### src/rtl/penalty_referee.sv
// Penalty-shootout scorekeeper: alternates kicks between team A and team B
// over a 3- or 5-round regulation, ends early once the result is settled,
// then runs sudden-death rounds until one kick in a round differs.
//
// state  | meaning
// IDLE   | no game yet; waiting for a start pulse
// PLAY_A | regulation, team A to kick
// PLAY_B | regulation, team B to kick
// SD_A   | sudden death, team A to kick
// SD_B   | sudden death, team B to kick; this kick settles or continues
// DONE   | result held until the next valid start pulse
module penalty_referee #(
    parameter int SCORE_W = 4
) (
    input  logic               clk,
    input  logic               rst,
    input  logic               start3_i,
    input  logic               start5_i,
    input  logic               kick_i,
    input  logic               goal_i,
    output logic [SCORE_W-1:0] score_a_o,
    output logic [SCORE_W-1:0] score_b_o,
    output logic               turn_o,
    output logic [SCORE_W-1:0] round_o,
    output logic               sudden_o,
    output logic               game_over_o,
    output logic [1:0]         winner_o
);

    localparam int W1 = SCORE_W + 1;

    typedef enum logic [2:0] {
        IDLE   = 3'd0,
        PLAY_A = 3'd1,
        PLAY_B = 3'd2,
        SD_A   = 3'd3,
        SD_B   = 3'd4,
        DONE   = 3'd5
    } state_t;

    state_t             state_q, state_d;
    logic [SCORE_W-1:0] score_a_q, score_a_d;
    logic [SCORE_W-1:0] score_b_q, score_b_d;
    logic [SCORE_W-1:0] round_q, round_d;
    logic               turn_q, turn_d;
    logic               sudden_q, sudden_d;
    logic               game_over_q, game_over_d;
    logic [1:0]         winner_q, winner_d;
    logic [2:0]         n_q, n_d;
    logic [2:0]         kicks_a_q, kicks_a_d;
    logic [2:0]         kicks_b_q, kicks_b_d;
    logic               sd_a_q, sd_a_d;

    // Saturating +1 shared by scores and round counter.
    function automatic logic [SCORE_W-1:0] sat_inc(input logic [SCORE_W-1:0] x);
        return (&x) ? x : x + SCORE_W'(1);
    endfunction

    logic [SCORE_W-1:0] sa_plus, sb_plus;
    logic [2:0]         ka_plus, kb_plus;
    logic [SCORE_W-1:0] chk_sa, chk_sb;
    logic [2:0]         chk_ka, chk_kb;
    logic [W1-1:0]      rem_a, rem_b;
    logic               a_wins, b_wins;

    // Post-kick values and the early-decision test; the operands are picked
    // by which team is kicking so the check always sees the updated tally.
    always_comb begin
        sa_plus = goal_i ? sat_inc(score_a_q) : score_a_q;
        sb_plus = goal_i ? sat_inc(score_b_q) : score_b_q;
        ka_plus = kicks_a_q + 3'd1;
        kb_plus = kicks_b_q + 3'd1;
        chk_sa  = score_a_q;
        chk_sb  = score_b_q;
        chk_ka  = kicks_a_q;
        chk_kb  = kicks_b_q;
        if (state_q == PLAY_A) begin
            chk_sa = sa_plus;
            chk_ka = ka_plus;
        end else begin
            chk_sb = sb_plus;
            chk_kb = kb_plus;
        end
        rem_a  = W1'(n_q) - W1'(chk_ka);
        rem_b  = W1'(n_q) - W1'(chk_kb);
        a_wins = W1'(chk_sa) > (W1'(chk_sb) + rem_b);
        b_wins = W1'(chk_sb) > (W1'(chk_sa) + rem_a);
    end

    // Next-state and next-output decode.
    always_comb begin
        state_d     = state_q;
        score_a_d   = score_a_q;
        score_b_d   = score_b_q;
        round_d     = round_q;
        turn_d      = turn_q;
        sudden_d    = sudden_q;
        game_over_d = game_over_q;
        winner_d    = winner_q;
        n_d         = n_q;
        kicks_a_d   = kicks_a_q;
        kicks_b_d   = kicks_b_q;
        sd_a_d      = sd_a_q;
        case (state_q)
            IDLE, DONE: begin
                if (start3_i ^ start5_i) begin
                    n_d         = start3_i ? 3'd3 : 3'd5;
                    score_a_d   = '0;
                    score_b_d   = '0;
                    winner_d    = 2'b00;
                    round_d     = SCORE_W'(1);
                    turn_d      = 1'b0;
                    kicks_a_d   = 3'd0;
                    kicks_b_d   = 3'd0;
                    sudden_d    = 1'b0;
                    game_over_d = 1'b0;
                    state_d     = PLAY_A;
                end
            end
            PLAY_A: begin
                if (kick_i) begin
                    kicks_a_d = ka_plus;
                    score_a_d = sa_plus;
                    if (a_wins) begin
                        winner_d    = 2'b01;
                        game_over_d = 1'b1;
                        state_d     = DONE;
                    end else if (b_wins) begin
                        winner_d    = 2'b10;
                        game_over_d = 1'b1;
                        state_d     = DONE;
                    end else begin
                        turn_d  = 1'b1;
                        state_d = PLAY_B;
                    end
                end
            end
            PLAY_B: begin
                if (kick_i) begin
                    kicks_b_d = kb_plus;
                    score_b_d = sb_plus;
                    if (a_wins) begin
                        winner_d    = 2'b01;
                        game_over_d = 1'b1;
                        state_d     = DONE;
                    end else if (b_wins) begin
                        winner_d    = 2'b10;
                        game_over_d = 1'b1;
                        state_d     = DONE;
                    end else begin
                        round_d = sat_inc(round_q);
                        turn_d  = 1'b0;
                        if (kb_plus == n_q && score_a_q == sb_plus) begin
                            sudden_d = 1'b1;
                            state_d  = SD_A;
                        end else begin
                            state_d  = PLAY_A;
                        end
                    end
                end
            end
            SD_A: begin
                if (kick_i) begin
                    score_a_d = sa_plus;
                    sd_a_d    = goal_i;
                    turn_d    = 1'b1;
                    state_d   = SD_B;
                end
            end
            SD_B: begin
                if (kick_i) begin
                    score_b_d = sb_plus;
                    if (sd_a_q != goal_i) begin
                        winner_d    = sd_a_q ? 2'b01 : 2'b10;
                        game_over_d = 1'b1;
                        state_d     = DONE;
                    end else begin
                        round_d = sat_inc(round_q);
                        turn_d  = 1'b0;
                        state_d = SD_A;
                    end
                end
            end
            default: state_d = IDLE;
        endcase
    end

    // Single register bank for state and all outputs.
    always_ff @(posedge clk or posedge rst) begin
        if (rst) begin
            state_q     <= IDLE;
            score_a_q   <= '0;
            score_b_q   <= '0;
            round_q     <= '0;
            turn_q      <= 1'b0;
            sudden_q    <= 1'b0;
            game_over_q <= 1'b0;
            winner_q    <= 2'b00;
            n_q         <= 3'd0;
            kicks_a_q   <= 3'd0;
            kicks_b_q   <= 3'd0;
            sd_a_q      <= 1'b0;
        end else begin
            state_q     <= state_d;
            score_a_q   <= score_a_d;
            score_b_q   <= score_b_d;
            round_q     <= round_d;
            turn_q      <= turn_d;
            sudden_q    <= sudden_d;
            game_over_q <= game_over_d;
            winner_q    <= winner_d;
            n_q         <= n_d;
            kicks_a_q   <= kicks_a_d;
            kicks_b_q   <= kicks_b_d;
            sd_a_q      <= sd_a_d;
        end
    end

    assign score_a_o   = score_a_q;
    assign score_b_o   = score_b_q;
    assign turn_o      = turn_q;
    assign round_o     = round_q;
    assign sudden_o    = sudden_q;
    assign game_over_o = game_over_q;
    assign winner_o    = winner_q;

endmodule

### config.mk
export PLATFORM = ihp-sg13g2
export DESIGN_NAME = penalty_referee
export DESIGN_NICKNAME = d
export VERILOG_FILES = /design/src/rtl/penalty_referee.sv
export SDC_FILE = /design/constraint.sdc
export NUM_CORES = 1
export LEC_CHECK = 0
export BUFFER_PORTS_ARGS = -buffer_cell sg13g2_buf_2
export CAP_MARGIN = 40
export CORE_ASPECT_RATIO = 0.75
export CORE_MARGIN = 22
export CORE_UTILIZATION = 55
export DETAILED_ROUTE_END_ITERATION = 12
export GPL_TIMING_DRIVEN = 0
export PLACE_DENSITY_LB_ADDON = 0.08
export SETUP_SLACK_MARGIN = 0.5
export SLEW_MARGIN = 20
export SYNTH_ARGS = -nofsm -noshare
export SYNTH_HDL_FRONTEND = slang
export SYNTH_SLANG_ARGS = --single-unit
### constraint.sdc
create_clock -name clk -period 3.6 [get_ports clk]
set_input_delay 0.54 -clock clk [delete_from_list [all_inputs] [get_ports clk]]
set_output_delay 0.54 -clock clk [all_outputs]
set_load 0.02 [all_outputs]
# --- After elaboration in Yosys (flattened, before gate mapping) ---
# Cells that the tools add are included.
word_totals:
  ff_bits: 30
  word_cells: 144
op_classes:
  n_eq_ne: 24
  add_sub_neg: 9
  n_bitwise: 1
  n_reduce_logical: 27
  magnitude_cmp: 2
  mux: 69
op_table:
  columns: ["cell", "count"]
  rows:
  - ["$mux 4", 16]
  - ["$mux 3", 16]
  - ["$ne 2x2->1 const B", 12]
  - ["$mux 1", 19]
  - ["$mux 2", 8]
  - ["$pmux 4 s2", 2]
  - ["$pmux 3 s5", 1]
  - ["$add 4x1->4 const B", 3]
  - ["$pmux 3 s2", 2]
  - ["$pmux 4 s3", 1]
  - ["$reduce_and 3->1", 4]
  - ["$reduce_and 4->1", 3]
  - ["$reduce_and 6->1", 2]
  - ["$reduce_and 11->1", 1]
  - ["$add 4x5->5", 2]
  - ["$gt 4x5->1", 2]
  - ["$reduce_bool 2->1", 4]
  - ["$reduce_or 2->1", 4]
  - ["$sub 3x3->4", 2]
  - ["$reduce_and 7->1", 1]
  - ["$add 3x1->3 const B", 2]
  - ["$eq 3x2->1 const B", 2]
  - ["$eq 3x3->1 const B", 2]
  - ["$ne 2x1->1 const B", 3]
  - ["16 further kinds", 18]

# --- Longest topological paths before layout ---
# Gate-level depths: netlist of run 1.
depth:
  ltp_word: 10
  depth_mapped: 17

# --- Worst setup path before layout of run 1 ---
# OpenSTA, ideal clock, no wires.
synth_path:
  path_type: "input to register"
  from: "in goal_i"
  to: "reg winner_q[0], in the netlist winner_o[0]"
  cell_stages: 14
  n_path_buf: 2
  setup_time_ps: 122
  arrival_time_ps: 2403
  slack_ps: 1075
  cell_sequence: "buf_2 > nand3_1 > nor3_2 > mux2_1 > buf_1 > nor4_1 > nor4_1 > a22oi_1 > nand4_1 > a221oi_1 > a21o_2 > a21oi_1 > nor3_1 > mux2_1"
synth_via:
  elab_chain_cells: 7
synth_lines:
  columns: ["item", "line", "rtl"]
  rows:
  - ["from (decl)", "20", "input logic goal_i,"]
  - ["$mux 4", "70", "sb_plus = goal_i ? sat_inc(score_b_q) : score_b_q;"]
  - ["$mux 4", "77", "if (state_q == PLAY_A) begin"]
  - ["$add 4x5->5", "86", "a_wins = W1'(chk_sa) > (W1'(chk_sb) + rem_b);"]
  - ["$gt 4x5->1", "86", null]
  - ["$mux 2", "124", "if (a_wins) begin"]
  - ["$mux 2", "139", "if (kick_i) begin"]
  - ["$pmux 2 s3", "104", "case (state_q)"]
  - ["to (signal assigned)", "211", "winner_q <= winner_d;"]
  - ["to (decl)", "48", "logic [1:0] winner_q, winner_d;"]
# Parallel ways exist; a longest one is shown, timed or not. The select of a mux whose other input is x is not followed.
# A chain may end at the register's enable or synchronous reset.

# --- Final worst setup path of run 1 ---
layout_path:
  from: "in goal_i"
  to: "reg round_q[1], in the netlist round_o[1]"
layout_via:
  elab_chain_cells: 6
layout_lines:
  columns: ["item", "line", "rtl"]
  rows:
  - ["$mux 4, on equally long branches", "69, 70", null]
  - ["$mux 4", "77", null]
  - ["$add 4x5->5, on equally long branches", "87, 86", null]
  - ["$gt 4x5->1, on equally long branches", "87, 86", null]
  - ["$ne 2x2->1 (no line)", null, null]
  - ["$reduce_and 7->1 (no line) (*)", null, null]
  - ["to (signal assigned)", "207", "round_q <= round_d;"]
  - ["to (decl)", "44", "logic [SCORE_W-1:0] round_q, round_d;"]
# Mark *: on every way between the ends. The rest lies on a longest branch, timed or not.

==> run summary, run 1 <==
Largest net degree at the start of global routing: 9
Critical path class: in2reg
Vias in the first global route: 3835
Setup TNS: 0 ns
Status: finished clean
DR vias: 3980
Post-layout util: 61.0%
DRT Pass-1 Iters: 7
Worst rel slew slack: 78.6%
CTS tree: done
Die W: 166 um
Tmin final: 2.96 ns
Avg Vias per Cell: 6.91
Final global-route overflow total: 0
Max FO, Critical Path: 8
Least-Margin Pin Slew: 0.538 ns
Most common cell after layout, fill and taps aside: nor2_1
Area of the core: 11100 um2
Initial antenna violation count: 0
Num ports: 23
Max-Cap Viols: 0
Starting density of the core: 55.7%
Setup crit start kind: input port
Layout net count: 582
Top_reg_cell synth: dfrbpq_1
# H-tree levels: 3
Peak supply drop: 0.00845 V
Synthesis-to-layout area growth: 9.50%
Remaining DRCs: 0
Final hold vios: 0
FF-to-FF path depth: 17
Die extent in y: 136 um
Post-synth cell types: 34
Routed WL per cell: 26.1 um
Die area: 22600 um2
First-pass GRT wire length: 23600 um
Layout cell share with drive strength beyond 1: 11.6%
Post-synthesis cell count: 510
Synth warnings: 1
Final setup fails: 0
Pwr dens: 390 nW/um2
Setup WS post-layout: 0.638 ns
Hold WC Path Type: reg2reg
Clk Latency, worst-skew pair: 0.23 ns
Fmax: 0.338 GHz
Clock Path Buffers: 2
Hold depth: 2
Total CTS buffers: 9
Avg Cell Area, Syn: 12.1 um2
Row cnt: 24
Worst Skew: 0.0115 ns
Worst Path Arrival: 3.07 ns
Worst EP required: 3.70 ns
Total track usage: 9.08%
Crit share post-route: 82.3%
Highest-count cells in the layout ignoring fill and taps: nor2_1, buf_1, o21ai_1, nand2_1, buf_2
Initial DRC Count: 285
Antenna diode count: 0
Post-Place Setup Slack: 0.352 ns
Yosys reg bits: 30
Worst setup EP type: flop
Clock-pin transition on the worst setup and hold timing paths: 0.04 ns
Post-synthesis sequential area ratio: 23.7%
Clk sinks: 30
Crit-path cells: buf_2, buf_2, buf_1, nand3_1, nor3_2, buf_1, mux2_1, buf_1, nor4_1, nor4_1, a22oi_1, nand4_1, a221oi_1, a21o_2, a221oi_1, buf_2, o21ai_1, a21o_1
Fin. max-slew vios: 0
RSZ-0062 raised after global routing: no
Buffers on Ports: 21
# Taps: 0
Hold_ws: 0.289 ns
Post-DP HPWL: 12100 um
CP max stage delay: 0.26 ns
Slowest stage cell, crit path: a221oi_1
Fill count: 624
GPL Wtd Cong: 0.512
Max-fanout violation count: 0
CTS root buf: buf_4
Lkg Pwr: 299 nW
Post-Syn Area: 6190 um2
Routed Antenna Nets: 0
Routed Wire Length: 15100 um
Syn_nets: 516
Power consumption: 2.65 mW
per-stage QoR:
stage | cells | cell area, um2
after floorplan | 510 | 6190
after global placement | 531 | 6380
after detailed placement | 560 | 6590
after CTS | 571 | 6730
after global routing | 576 | 6780
final | 576 | 6780
cells in the mapped netlist (14+ instances only):
master    number  share of area (%)
a221oi_1      16                3.8
o21ai_1       51                7.5
a22oi_1       17                3.0
xnor2_1       14                3.3
nor4_1        16                2.8
dfrbpq_1      30                 24
buf_2         17                2.5
a21oi_1       37                5.4
nand3_1       28                4.1
nand2_1       42                4.9
and2_1        17                2.5
buf_1         18                2.1
inv_1         17                1.5
nor2_1        53                6.2
nor3_1        23                3.4
nand2b_1      19                2.8
final timing paths:
path                       slack (ns)      endpoint  startpoint
setup / recovery                 0.64    round_o[1]      goal_i
hold / removal                   0.29      sudden_o    sudden_o
setup reg to reg                 0.71    round_o[1]  state_q[0]
hold reg to reg                  0.29      sudden_o    sudden_o
max in group asynchronous        2.53        n_q[0]         rst
min in group asynchronous        0.76  score_a_o[1]         rst
per-layer routing:
layer,up-vias,GRT usage [%],wire [um],part of all wire (%)
Metal2,1825,20.8,6560,44
Metal5,-,0,52,0.35
Metal4,7,0,851,5.6
Metal1,1974,-,-,-
Metal3,174,16.2,7600,50
cell families after synthesis:
family | share of synthesized area (%)
buffers and inverters | 8.62
AND/OR/NAND/NOR | 35.7
AO/OA/AOI/OAI | 23.2
multiplexers | 3.81
flip-flops | 23.7
XOR/XNOR | 4.93
worst max-delay path: cells and delay by family:
family / cells / cell delay [ns]
AOI/OAI and AO/OA: 6 / 0.83
buffers and inverters: 6 / 0.74
muxes: 1 / 0.16
and+or+nand+nor: 5 / 0.80
what timing repair did:
action,CTS,global route
endpoints found under the setup margin,0,6
hold buffers,0,0
setup buffers,0,5
resized for setup,0,1
power breakdown:
group	switching [mW]	total, mW	internal [mW]
registers	0.0436	0.649	0.606
clock network	0.0862	0.179	0.0930
logic	1.13	1.82	0.691
total	1.26	2.65	1.39
flip-flops by register name, summed over array words and instances (netlist names):
name,count
sd_a_q,1
score_b_o,4
sudden_o,1
kicks_b_q,3
state_q,3
round_o,4
game_over_o,1
kicks_a_q,3
score_a_o,4
n_q,3
winner_o,2
turn_o,1
area by class of cell:
| type | count | area, um2 | share of cell area [%] |
|---|---|---|---|
| plain buffers | 44 | 434 | 6.40 |
| clock buffers | 9 | 131 | 1.93 |
| clock inverters | 2 | 10.9 | 0.161 |
| inverters | 18 | 99.8 | 1.47 |
| multi-input cells | 418 | 4190 | 61.9 |
| flip-flops and latches | 30 | 1470 | 21.7 |
| repair buffers | 55 | 439 | 6.48 |
No activity file was read; power rests on OpenSTA's default activity.
==> inputs of run 2 (changes only) <==
--- a/config.mk
+++ b/config.mk
@@ -5,6 +5,7 @@
 export SDC_FILE = /design/constraint.sdc
 export NUM_CORES = 1
 export LEC_CHECK = 0
+export ABC_AREA = 1
 export BUFFER_PORTS_ARGS = -buffer_cell sg13g2_buf_2
 export CAP_MARGIN = 40
 export CORE_ASPECT_RATIO = 0.75
==> constraint.sdc (replaced) <==
create_clock -name clk -period 2.6 [get_ports clk]
set_input_delay 0.39 -clock clk [delete_from_list [all_inputs] [get_ports clk]]
set_output_delay 0.39 -clock clk [all_outputs]
set_load 0.02 [all_outputs]
==> run summary, run 2 <==
Initial DRC Count: 120
Hold_ws: 0.295 ns
Setup TNS: 0 ns
Initial antenna violation count: 0
Final instance area: 5250 um2
Worst Skew: 0.00821 ns
Avg Cell Area, Syn: 11.5 um2
Routed Antenna Nets: 0
Slowest stage cell, crit path: dfrbpq_2
Die extent in y: 122 um
Clock Path Buffers: 2
Starting density of the core: 56.5%
Worst rel slew slack: 83.2%
Total track usage: 7.28%
Area share of the largest cell type after synthesis: 33.3%
DR WL Metal4: 382 um
Cell repeated most along the worst path: nand2_2
Max FO, Critical Path: 5
Total CTS buffers: 9
Tmin final: 2.14 ns
Most common cell after layout, fill and taps aside: nand2_1
Hold buffer count at CTS: 0
Area of the core: 7800 um2
First-pass GRT wire length: 14600 um
CTS tree: done
Synth warnings: 1
Setup crit start kind: flop
Clk sinks: 30
Worst Path Arrival: 2.25 ns
Placement Cell Area: 4660 um2
Layout cell share with drive strength beyond 1: 18.4%
Post-synth cell types: 27
Setup WS post-layout: 0.460 ns
Critical path class: reg2reg
Vias in the first global route: 2568
Clk Latency, worst-skew pair: 0.23 ns
Hold WC Path Type: reg2reg
Post-Syn Area: 4410 um2
DRT Pass-1 Iters: 4
Avg Vias per Cell: 5.69
Die area: 17900 um2
Post-DP HPWL: 7040 um
Crit share post-route: 82.3%
Yosys reg bits: 30
Layout net count: 467
Buffers on Ports: 22
Fin. max-slew vios: 0
Remaining DRCs: 0
Cells taking the most area after synthesis: dfrbpq_1, nand2_1, nor2_1
Post-Place Setup Slack: 0.177 ns
Routed Wire Length: 9430 um
Max-fanout violation count: 0
Synthesis-to-layout area growth: 19.0%
Status: finished clean
GPL Wtd Cong: 0.495
Clock-pin transition on the worst setup and hold timing paths: 0.04 ns
Top post-synthesis cells by count: nand2_1, inv_1, nor2_1, nand3_1, o21ai_1
Metal3 wire length: 4470 um
Sum of buffers and inverters on the critical path: 4
Post-synthesis cell count: 383
Count leader, synth: nand2_1
Die W: 147 um
Largest net degree at the start of global routing: 9
RSZ-0062 raised after global routing: yes
Row cnt: 20
Top_reg_cell synth: dfrbpq_1
Highest Signal Layer: Metal5
Num ports: 23
CP max stage delay: 0.22 ns
Highest-count cells in the layout ignoring fill and taps: nand2_1, inv_1, buf_1, nor2_1
Post-synthesis sequential area ratio: 33.3%
Routed WL per cell: 20.5 um
Final setup fails: 0
# H-tree levels: 3
Fmax: 0.467 GHz
CP delay by family, top: simple AND/OR/NAND/NOR gates
Max-Cap Viols: 0
Antenna diode count: 0
Least-Margin Pin Slew: 0.420 ns
Cell taking the most area after synthesis: dfrbpq_1
Syn_nets: 389
CTS root buf: buf_4
Fill count: 429
Final hold vios: 0
Worst setup EP type: flop
DR vias: 2622
Metal2 wire length: 4550 um
# Taps: 0
Final global-route overflow total: 0
Crit-path cells: inv_8, nand3_1, buf_4, buf_16, nand2_2, nand3_1, a21oi_2, xnor2_1, xnor2_1, nand2_2, nand2_2, nand2b_2, nand3_1, nand2_1, nand2_2, nand2_2, buf_1, a21oi_2, nand2_2, nand2_2, nand2_2
Worst EP required: 2.71 ns
-- run 2: final cells by class --
class,count,area (um2),share of cell area [%]
Buffer,2,21.8,0.415
Clock buffer,9,131,2.49
Timing Repair Buffer,67,570,10.9
Multi-Input combinational cell,298,2730,52.1
Sequential cell,30,1480,28.1
Inverter,53,307,5.84
Clock inverter,2,10.9,0.207
-- run 2: routing by layer --
layer   GRT usage, %  vias to the layer above
Metal1             -                     1409
Metal2          16.2                     1134
Metal3          12.9                       77
Metal4         0.513                        2
Metal5             0                        -
-- run 2: final timing paths --
path,startpoint,endpoint,slack (ns),depth (start not counted)
hold / removal,sudden_o,sudden_o,0.30,2
max in group asynchronous,rst,round_o[1],1.46,5
setup / recovery,state_q[1],turn_o,0.46,21
hold reg to reg,sudden_o,sudden_o,0.30,2
min in group asynchronous,rst,n_q[2],0.57,3
setup reg to reg,state_q[1],turn_o,0.46,21
-- run 2: cells by family after synthesis --
kind of cell	Yosys count	share of synthesized area (%)
buf+inv	55	7.45
xor+xnor	18	5.92
simple gates	211	38.3
compound gates	69	15.0
flops	30	33.3
-- run 2: stage by stage --
stage	utilization (%)	instances
global route	67.3	461
detailed placement	59.7	412
CTS	64.0	442
global placement	59.1	405
finish	67.3	461
floorplan	-	383
-- run 2: what timing repair did --
| item | 4_1_cts | 5_1_grt |
|---|---|---|
| pin swaps | 15 | 28 |
| setup buffers | 19 | 19 |
| resized for setup | 16 | 24 |
| setup endpoints to repair | 12 | 12 |
-- run 2: tightest hold or removal path: cells and delay by family, from the launching register on --
family,cells,cell delay (ns)
compound gates,1,0.04
flops,1,0.18
simple gates,1,0.03
Power of run 2 is not shown: default switching activity piles up to over one toggle a cycle in this logic, so the estimate is an artifact.
==> inputs of run 3 (changes only) <==
--- a/config.mk
+++ b/config.mk
@@ -5,7 +5,7 @@
 export SDC_FILE = /design/constraint.sdc
 export NUM_CORES = 1
 export LEC_CHECK = 0
-export ABC_AREA = 1
+export ABC_AREA = 0
 export BUFFER_PORTS_ARGS = -buffer_cell sg13g2_buf_2
 export CAP_MARGIN = 40
 export CORE_ASPECT_RATIO = 0.75
==> constraint.sdc (replaced) <==
create_clock -name clk -period 1.8 [get_ports clk]
set_input_delay 0.27 -clock clk [delete_from_list [all_inputs] [get_ports clk]]
set_output_delay 0.27 -clock clk [all_outputs]
set_load 0.02 [all_outputs]
==> run summary, run 3 (synthesized netlist as in run 1, its figures left out) <==
Setup crit start kind: flop
Hold buffer count at CTS: 0
Layout net count: 645
Multi-input logic area: 4460 um2
Fill count: 550
Avg Vias per Cell: 6.92
Clock-pin transition on the worst setup and hold timing paths: 0.04 ns
DR vias: 4455
DRT Pass-1 Iters: 5
Sequential cell fraction of total power: 20.0%
Final global-route overflow total: 0
# H-tree levels: 3
Setup TNS: -9.51 ns
DR WL Metal4: 1340 um
Remaining DRCs: 0
Antenna diode count: 0
Highest Signal Layer: Metal5
First-pass GRT wire length: 25300 um
Failing checks: setup timing
Area of the core: 11100 um2
Crit-path cells: buf_8, buf_1, nand4_1, a221oi_1, nand2b_2, and3_1, nor2_2, xnor2_1, buf_1, nor3_1, or3_1, buf_8, a21o_2, a221oi_1, buf_2, o21ai_1, a21o_1
Status: finished with violations
Sw frac: 45.4%
Cell Int Power: 3.60 mW
CTS tree: done
Setup WS post-layout: -0.890 ns
Routed Wire Length: 17200 um
FF/Latch Area: 1480 um2
Starting density of the core: 55.7%
Net Switching: 3.00 mW
Post-DP HPWL: 11800 um
Worst setup EP type: flop
Capturing point of the worst reg2reg path: round_o[2]
Final setup fails: 12
Hold depth: 2
Synthesis-to-layout area growth: 29.0%
Lkg Pwr: 249 nW
Routed WL per cell: 26.8 um
Total CTS buffers: 9
Worst Hold Endpoint: n_q[2]
Highest-count cells in the layout ignoring fill and taps: buf_1, buf_2, o21ai_1, nor2_1, nand2_1
Die area: 22600 um2
Crit share post-route: 149%
Buffers on Ports: 21
GPL Wtd Cong: 0.495
R2r startpoint: score_b_o[1]
Worst rel slew slack: 84.4%
FF-to-FF path depth: 17
Max-fanout violation count: 0
Layout cell share with drive strength beyond 1: 24.5%
Post-layout util: 71.9%
RSZ-0062 raised after global routing: yes
CTS root buf: buf_4
Worst Skew: 0.0157 ns
CP max stage delay: 0.27 ns
Vias in the first global route: 3997
Combinational Power Share: 73.7%
Clk sinks: 30
Clock network fraction of total power: 6.4%
Clk Latency, worst-skew pair: 0.24 ns
Routed Antenna Nets: 0
Max-Cap Viols: 0
Tmin final: 2.69 ns
Peak supply drop: 0.0175 V
Hold WC Path Type: in2reg
Power consumption: 6.60 mW
Row cnt: 24
Most common cell after layout, fill and taps aside: buf_1
Slowest stage cell, crit path: a221oi_1
Fmax: 0.372 GHz
Reg2reg setup slack: -0.89 ns
Critical path class: reg2reg
Die W: 166 um
Num ports: 23
Worst EP required: 1.92 ns
Hold_sp: start3_i
Metal3 wire length: 7800 um
Final hold vios: 0
Metal2 wire length: 7990 um
Die extent in y: 136 um
Max FO, Critical Path: 8
Initial DRC Count: 337
Initial antenna violation count: 0
Pwr dens: 827 nW/um2
Largest net degree at the start of global routing: 9
Clock Path Buffers: 2
Worst Path Arrival: 2.81 ns
Fin. max-slew vios: 0
Least-Margin Pin Slew: 0.391 ns
Total track usage: 9.77%
# Taps: 0
==> run 3: area by class of cell <==
class                           instances  share of cell area [%]
Clock buffer                           14                    2.09
Inverter                               18                    1.45
Multi-Input combinational cell        418                    55.8
Buffer                                 44                    7.34
Clock inverter                          2                   0.136
Timing Repair Buffer                  118                    14.6
Sequential cell                        30                    18.6
==> run 3: how the worst max path moves through the flow <==
| stage | start | to | cells past startpoint |
|---|---|---|---|
| floorplan | state_q[1] | round_o[1] | 15 |
| global placement | state_q[0] | winner_o[0] | 14 |
| detailed placement | state_q[0] | round_o[2] | 16 |
| CTS | state_q[1] | round_o[3] | 18 |
| global route | state_q[1] | round_o[2] | 19 |
| finish | score_b_o[1] | round_o[2] | 17 |
==> run 3: power by group through the flow <==
stage	Sequential, mW	Clock, mW	Combinational, mW
6_report	1.32	0.422	4.86
5_1_grt	1.34	0.458	5.17
4_1_cts	1.31	0.425	4.23
3_5_place_dp	1.32	0	3.63
3_3_place_gp	1.31	0	3.46
2_1_floorplan	1.37	0	2.69
==> run 3: per-stage QoR <==
stage / std cells / area (um2) / hold slack (ns) / setup WS, ns
floorplan: 510 / 6390 / 0.322 / -0.337
global placement: 531 / 6580 / 0.277 / -0.774
detailed placement: 560 / 6790 / 0.292 / -1.07
CTS: 617 / 7490 / 0.197 / -0.682
global route: 644 / 7990 / 0.186 / -1.05
finish: 644 / 7990 / 0.211 / -0.890
==> run 3: worst max-delay path: cells and delay by family (launching register included) <==
| family | cells | cell delay [ns] |
|---|---|---|
| buf+inv | 5 | 0.57 |
| compound gates | 5 | 0.79 |
| xor+xnor | 1 | 0.13 |
| flops | 1 | 0.19 |
| simple gates | 6 | 0.90 |
==> run 3: per-layer routing <==
metal	vias up	track usage (%)
Metal5	-	0
Metal3	289	16.4
Metal1	2112	-
Metal4	13	0.188
Metal2	2041	23.5
==> run 3: timing repair <==
item,in CTS,in global routing
resized for setup,41,52
cloned,0,0
setup buffers,41,27
endpoints found under the setup margin,29,29
pin swaps,24,21
